File: src/rtl/pixel_write_arbiter.sv
// N-channel pixel-write arbiter: per-channel FIFOs drained one pixel per
// cycle into registered VGA x/y/colour/plot outputs.
module pixel_write_arbiter #(
  parameter int NUM_CH             = 2,
  parameter int X_W                = 10,
  parameter int Y_W                = 9,
  parameter int C_W                = 3,
  parameter int DEPTH              = 4,
  parameter int RR_MODE            = 0,
  parameter int TRANSPARENT_EN     = 1,
  parameter int TRANSPARENT_COLOUR = 0
) (
  input  logic                  clock,
  input  logic                  resetn,
  input  logic [NUM_CH-1:0]     in_valid,
  output logic [NUM_CH-1:0]     in_ready,
  input  logic [NUM_CH*X_W-1:0] in_x,
  input  logic [NUM_CH*Y_W-1:0] in_y,
  input  logic [NUM_CH*C_W-1:0] in_colour,
  input  logic                  plot_enable,
  output logic [X_W-1:0]        oX,
  output logic [Y_W-1:0]        oY,
  output logic [C_W-1:0]        oColour,
  output logic                  oPlot,
  output logic [2:0]            grant_ch,
  output logic [NUM_CH-1:0]     fifo_empty
);

  localparam int PW = (DEPTH > 1) ? $clog2(DEPTH) : 1;
  localparam int CW = PW + 1;
  localparam logic [CW-1:0] FULL = CW'(DEPTH);
  localparam logic [C_W-1:0] TCOL = C_W'(TRANSPARENT_COLOUR);

  logic [X_W-1:0] xmem_q [NUM_CH][DEPTH];
  logic [Y_W-1:0] ymem_q [NUM_CH][DEPTH];
  logic [C_W-1:0] cmem_q [NUM_CH][DEPTH];

  logic [NUM_CH-1:0][PW-1:0] wr_q, wr_d;
  logic [NUM_CH-1:0][PW-1:0] rd_q, rd_d;
  logic [NUM_CH-1:0][CW-1:0] cnt_q, cnt_d;
  logic [2:0]                rr_q, rr_d;

  logic [X_W-1:0] x_q, x_d;
  logic [Y_W-1:0] y_q, y_d;
  logic [C_W-1:0] c_q, c_d;
  logic           plot_q, plot_d;
  logic [2:0]     g_q, g_d;

  logic [NUM_CH-1:0] push, pop, elig;
  logic              gnt_vld;
  logic [2:0]        gnt;
  logic [X_W-1:0]    hx;
  logic [Y_W-1:0]    hy;
  logic [C_W-1:0]    hc;

  always_comb begin : p_arb
    int j;
    j       = 0;
    elig    = '0;
    gnt_vld = 1'b0;
    gnt     = '0;
    for (int i = 0; i < NUM_CH; i++) begin
      elig[i] = plot_enable && (cnt_q[i] != '0);
    end
    if (RR_MODE != 0) begin
      for (int k = 0; k < NUM_CH; k++) begin
        j = (int'(rr_q) + k) % NUM_CH;
        if (!gnt_vld && elig[j]) begin
          gnt_vld = 1'b1;
          gnt     = 3'(j);
        end
      end
    end else begin
      // ascending scan: the highest eligible index wins
      for (int i = 0; i < NUM_CH; i++) begin
        if (elig[i]) begin
          gnt_vld = 1'b1;
          gnt     = 3'(i);
        end
      end
    end
  end

  always_comb begin : p_fifo
    hx = '0;
    hy = '0;
    hc = '0;
    for (int i = 0; i < NUM_CH; i++) begin
      in_ready[i]   = (cnt_q[i] != FULL);
      fifo_empty[i] = (cnt_q[i] == '0);
      push[i] = in_valid[i] && in_ready[i];
      pop[i]  = gnt_vld && (gnt == 3'(i));
      wr_d[i] = push[i] ? wr_q[i] + 1'b1 : wr_q[i];
      rd_d[i] = pop[i] ? rd_q[i] + 1'b1 : rd_q[i];
      unique case ({push[i], pop[i]})
        2'b10:   cnt_d[i] = cnt_q[i] + 1'b1;
        2'b01:   cnt_d[i] = cnt_q[i] - 1'b1;
        default: cnt_d[i] = cnt_q[i];
      endcase
      if (pop[i]) begin
        hx = xmem_q[i][rd_q[i]];
        hy = ymem_q[i][rd_q[i]];
        hc = cmem_q[i][rd_q[i]];
      end
    end
  end

  always_comb begin : p_out
    rr_d   = rr_q;
    x_d    = x_q;
    y_d    = y_q;
    c_d    = c_q;
    g_d    = g_q;
    plot_d = 1'b0;
    if (gnt_vld) begin
      rr_d   = (int'(gnt) == NUM_CH - 1) ? 3'd0 : gnt + 3'd1;
      x_d    = hx;
      y_d    = hy;
      c_d    = hc;
      g_d    = gnt;
      // transparent pixels are consumed without a strobe
      plot_d = !((TRANSPARENT_EN != 0) && (hc == TCOL));
    end
  end

  always_ff @(posedge clock) begin
    for (int i = 0; i < NUM_CH; i++) begin
      if (push[i]) begin
        xmem_q[i][wr_q[i]] <= in_x[i*X_W +: X_W];
        ymem_q[i][wr_q[i]] <= in_y[i*Y_W +: Y_W];
        cmem_q[i][wr_q[i]] <= in_colour[i*C_W +: C_W];
      end
    end
  end

  always_ff @(posedge clock or negedge resetn) begin
    if (!resetn) begin
      wr_q   <= '0;
      rd_q   <= '0;
      cnt_q  <= '0;
      rr_q   <= '0;
      x_q    <= '0;
      y_q    <= '0;
      c_q    <= '0;
      plot_q <= 1'b0;
      g_q    <= '0;
    end else begin
      wr_q   <= wr_d;
      rd_q   <= rd_d;
      cnt_q  <= cnt_d;
      rr_q   <= rr_d;
      x_q    <= x_d;
      y_q    <= y_d;
      c_q    <= c_d;
      plot_q <= plot_d;
      g_q    <= g_d;
    end
  end

  assign oX       = x_q;
  assign oY       = y_q;
  assign oColour  = c_q;
  assign oPlot    = plot_q;
  assign grant_ch = g_q;

endmodule

File: config.mk
export PLATFORM = asap7
export DESIGN_NAME = pixel_write_arbiter
export DESIGN_NICKNAME = d
export VERILOG_FILES = /design/src/rtl/pixel_write_arbiter.sv
export SDC_FILE = /design/constraint.sdc
export NUM_CORES = 1
export LEC_CHECK = 0
export BUFFER_PORTS_ARGS = -buffer_cell BUFx2_ASAP7_75t_R
export CORE_MARGIN = 0.5
export CORE_UTILIZATION = 55
export CORNER = TC
export CTS_BUF_LIST = BUFx8_ASAP7_75t_R
export DETAILED_ROUTE_END_ITERATION = 7
export GPL_ROUTABILITY_DRIVEN = 0
export GPL_TIMING_DRIVEN = 0
export PLACE_DENSITY = 0.83
export SLEW_MARGIN = 20
export SYNTH_ARGS = -nofsm -noshare
export SYNTH_HDL_FRONTEND = slang
export SYNTH_SLANG_ARGS = --single-unit
File: constraint.sdc
# times in ps, capacitances in fF
create_clock -name clock -period 300 [get_ports clock]
set_input_delay 0 -clock clock [delete_from_list [all_inputs] [get_ports clock]]
set_output_delay 0 -clock clock [all_outputs]
set_load 2 [all_outputs]
* Word-level counts from Yosys, hierarchy flattened *
Memory sizes are Yosys's and may differ from the RTL's.
Cells that the tools add are included.

storage, ports and cells
  register bits after elaboration = 40
  memory bits (writable) = 176
  input bits = 49
  output and inout bits = 30
  word-level logic and storage cells = 106
  memories kept = 3

memories
  name    depth  bits a word  read ports  clocked after Yosys merged registers in  wr ports  line  source
  xmem_q  2      40           2           0                                        2         34    logic [X_W-1:0] xmem_q [NUM_CH][DEPTH];
  ymem_q  2      36           2           0                                        2         35    logic [Y_W-1:0] ymem_q [NUM_CH][DEPTH];
  cmem_q  2      12           2           0                                        2         36    logic [C_W-1:0] cmem_q [NUM_CH][DEPTH];

cells by class
  add/sub/neg operators = 8
  $lt $le $gt $ge = 6
  equality and inequality tests = 7
  muxes and demuxes = 50
  bitwise gates (word level) = 4
  reductions and logical operators = 17

operator list
  kind                   count
  $mux W10               8
  $mux W40               2
  $mux W36               2
  $mux W9                8
  $bmux W10 S2           2
  $demux W10 S2          2
  $bmux W9 S2            2
  $demux W9 S2           2
  $mux W12               2
  $mux W3                8
  $bmux W3 S2            2
  $demux W3 S2           2
  $ge A3 B3 Y1 const B   4
  $logic_not A3 Y1       4
  $not A2 Y3             4
  $pmux W3 S2            2
  $add A2 B1 Y2 const B  4
  $logic_and A1 B1 Y1    8
  $add A3 B1 Y3 const B  2
  $lt A3 B1 Y1 const B   2
  $mux W1                6
  $ne A3 B3 Y1 const B   2
  $reduce_bool A3 Y1     2
  $sub A3 B1 Y3 const B  2
  5 further kinds        8

* Logic depth before layout (Yosys ltp) *
  depth after elaboration = 10
  mapped depth = 8
  depth with buffers taken out = 5

* Worst setup path after synthesis *
No wires, ideal clock.

  path type = reg-to-reg
  start = register cnt_q[1] (netlist bit)
  end = memory xmem_q[0][2] (netlist bit)
  library setup time = 17.9 ps
  arrival = 245.5 ps
  required time = 282.1 ps
  slack = 36.6 ps
  cell stages (with the launch flop) = 9
  buffers on the path = 3
  clock period less this slack = 263.4 ps
  path through = DFFASRHQNx1 -> BUFx4f -> NAND2x1 -> OAI21x1 -> OR3x1 -> BUFx3 -> BUFx4f -> NAND2x1 -> OA21x2

RTL lines
  what                    line  source
  start, declared         40    logic [NUM_CH-1:0][CW-1:0] cnt_q, cnt_d;
  start signal, assigned  150   cnt_q <= cnt_d;
  end, declared           34

==> flow_metrics.env <==
export IMPL_outcome="complete, no violations"
export IMPL_min_from="in_valid[0]"
export IMPL_vias=10700
export IMPL_yosysUniqueCellTypes=35
export IMPL_core_rowCount=58
export IMPL_power_density_nw_per_um2=28400
export IMPL_insertion_delay_ps=81
export IMPL_crit_required_ps=369
export IMPL_ant_nets=0
export IMPL_path_clk_slew_ps=17
export IMPL_grt_use_total_pct=13.0
export IMPL_hold_violations=0
export IMPL_syn_instance_count=1039
export IMPL_holdPathEnd="cnt_q[1]"
export IMPL_ys_ff_latch=214
export IMPL_avgSynthCellArea_um2=0.135
export IMPL_yosysWarnings=1
export IMPL_synth_common_cells="AO21x1 (181), DFFHQNx1 (176), NOR2x1 (145)"
export IMPL_finalSetupTns_ps=0
export IMPL_yosysMostFrequentCell="AO21x1"
export IMPL_die_h_um=17.0
export IMPL_critPathArrivalTime_ps=361
export IMPL_numPortBuffers=76
export IMPL_dieArea_um2=288
export IMPL_hpwl_um=2010
export IMPL_place_area_um2=151
export IMPL_ff2ff_path_depth=7
export IMPL_drc=0
export IMPL_cts_tree="done"
export IMPL_grt_pass1_wl_um=4770
export IMPL_finalClockSkew_ps=5.47
export IMPL_timing_worst_setup_path_type="flop to flop"
export IMPL_leakagePower_nw=136
export IMPL_start_kind="flop"
export IMPL_synth_top_area_share_pct=36.6
export IMPL_worstPathMaxFanout=10
export IMPL_fin_area_um2=173
export IMPL_ys_seq_area_share_pct=46.9
export IMPL_clockBufferDepth=3
export IMPL_final_layout_size_suffix_gt1_share_pct=39.9
export IMPL_diodes=0
export IMPL_timing_fmax_mhz=3420
export IMPL_min_path_type="input pin to flop"
export IMPL_syn_area_um2=140
export IMPL_wl_um=3080
export IMPL_drt_iter0_markers=210
export IMPL_synthArstFlopShare_pct=17.8
export IMPL_overflow=0
export IMPL_peakVddDrop_mv=11.3
export IMPL_die_x_um=17.0
export IMPL_cts_root_buf="BUFx8"
export IMPL_cts_htree_levels=1
export IMPL_finalCritPeriodShare_pct=97.4
export IMPL_num_io_pins=79
export IMPL_core_um2=249
export IMPL_hold_ws_ps=4.07
export IMPL_fin_nets=1448
export IMPL_period_needed_ps=292
export IMPL_grt_setup_unrepaired="false"
export IMPL_wire_per_inst_um=2.01
export IMPL_drv_cap=0
export IMPL_area_delta_synth_final_pct=23.3
export IMPL_final_util_pct=69.5
export IMPL_yosysTopAreaCell="DFFHQNx1"
export IMPL_stdcell_count=1533
export IMPL_grt_pass1_vias=9664
export IMPL_synthTopCellsByArea="DFFHQNx1 (37%), AO21x1 (11%), DFFASRHQNx1 (10%)"
export IMPL_setup_viol=0
export IMPL_cp_end_kind="flop"
export IMPL_drt_pass1_iter_count=5
export IMPL_cts_sinks=214
export IMPL_relSlewSlack_pct=44.0
export IMPL_rrSetupSlack_ps=8
export IMPL_max_slew_worst_pin_slew_ps=179
export IMPL_r2r_start="cnt_q[3]"
export IMPL_grt_max_degree=39
export IMPL_cts_buffers=25
export IMPL_whs_path_depth=6
export IMPL_start_util_pct=56.4
export IMPL_via_per_inst=6.98
export IMPL_synth_top_flop_cell="DFFHQNx1"
export IMPL_post_place_cells=1269
export IMPL_timing_rr_end="cmem_q[0][15]"
export IMPL_maxSlewViolCount=0
## cells by family (layout without fill, tap and decap cells)
kind of cell,Yosys count,after routing,synth area share [%]
other cells,2,40,0.0624
xor+xnor,13,13,1.50
buf+inv,170,510,7.89
flops,214,214,46.9
simple gates,304,304,19.4
compound gates,336,336,24.3
## placed cells by master (no fill, tap or decap), drive strengths merged
cell type and count:
OR4 1, OR3 11, OA21 49, OR2 29
INV 108, NAND2 99, NAND3 1, AO22 1
DFFHQN 176, AO21 181, OA211 46, BUF 402
AO32 8, DFFASRHQN 38, AND3 7, OAI21 29
AOI21 5, NOR2 147, AO222 11, AND2 9
XNOR2 13, AO221 6, TIEHI 38, TIELO 2
## per-layer routing
metal	track usage (%)	routed length (um)	vias up
M7	0	0	-
M3	26.4	1500	770
M2	32.6	1080	5747
M5	2.22	65	0
M4	2.19	437	86
M6	0	0	0
M1	-	-	4104
## final cells by class
cell class	instances	area [um^2]
multi-input cells	653	63.3
tie cells	40	1.75
repair buffers	295	21.5
flip-flops and latches	214	65.7
well taps	116	3.38
clock inverters	15	0.685
plain buffers	77	7.03
clock buffers	30	5.25
inverters	93	4.08
fillers	1239	75.9
## power by group
part           total (W)  internal (W)  switching (W)
Clock           0.000641      0.000346       0.000295
Sequential       0.00192       0.00161       0.000306
Combinational    0.00235       0.00125        0.00110
Total            0.00491       0.00321        0.00170
## worst max-delay path, stage by stage (launching register included)
cell and delay, ps:
DFFASRHQNx1 75, NAND2x1 30, OA21x2 36, AND3x1 27, BUFx3 28, BUFx3 36
AO21x1 25, BUFx2 17
## registers in the layout, indices dropped and copies added (netlist names), 3 cells and up
| register | cells |
|---|---|
| cmem_q | 24 |
| oColour | 3 |
| oX | 10 |
| oY | 9 |
| wr_q | 4 |
| xmem_q | 80 |
| ymem_q | 72 |
| rd_q | 4 |
| cnt_q | 6 |
## how the worst max path moves through the flow
stage,startpoint,endpoint,cells after the start
6_report,cnt_q[3],cmem_q[0][15],7
5_1_grt,cnt_q[3],cmem_q[0][15],7
4_1_cts,cnt_q[4],xmem_q[0][69],6
3_5_place_dp,cnt_q[4],ymem_q[0][36],6
3_3_place_gp,cnt_q[4],xmem_q[0][46],6
2_1_floorplan,cnt_q[1],xmem_q[0][2],8
## stage by stage
step | total power, W | setup WS [ps]
2_1_floorplan | 0.00380 | 36.6
3_3_place_gp | 0.00412 | 16.7
3_5_place_dp | 0.00415 | 15.8
4_1_cts | 0.00488 | 4.91
5_1_grt | 0.00506 | 0.974
6_report | 0.00491 | 7.92
## timing repair
item / in CTS / in global routing
endpoints found under the setup margin: 0 / 31
hold endpoints to repair: 227 / 0
gates resized for setup: 0 / 4
setup buffers: 0 / 3
hold buffers: 216 / 0
Power figures use the tool's default switching activity.
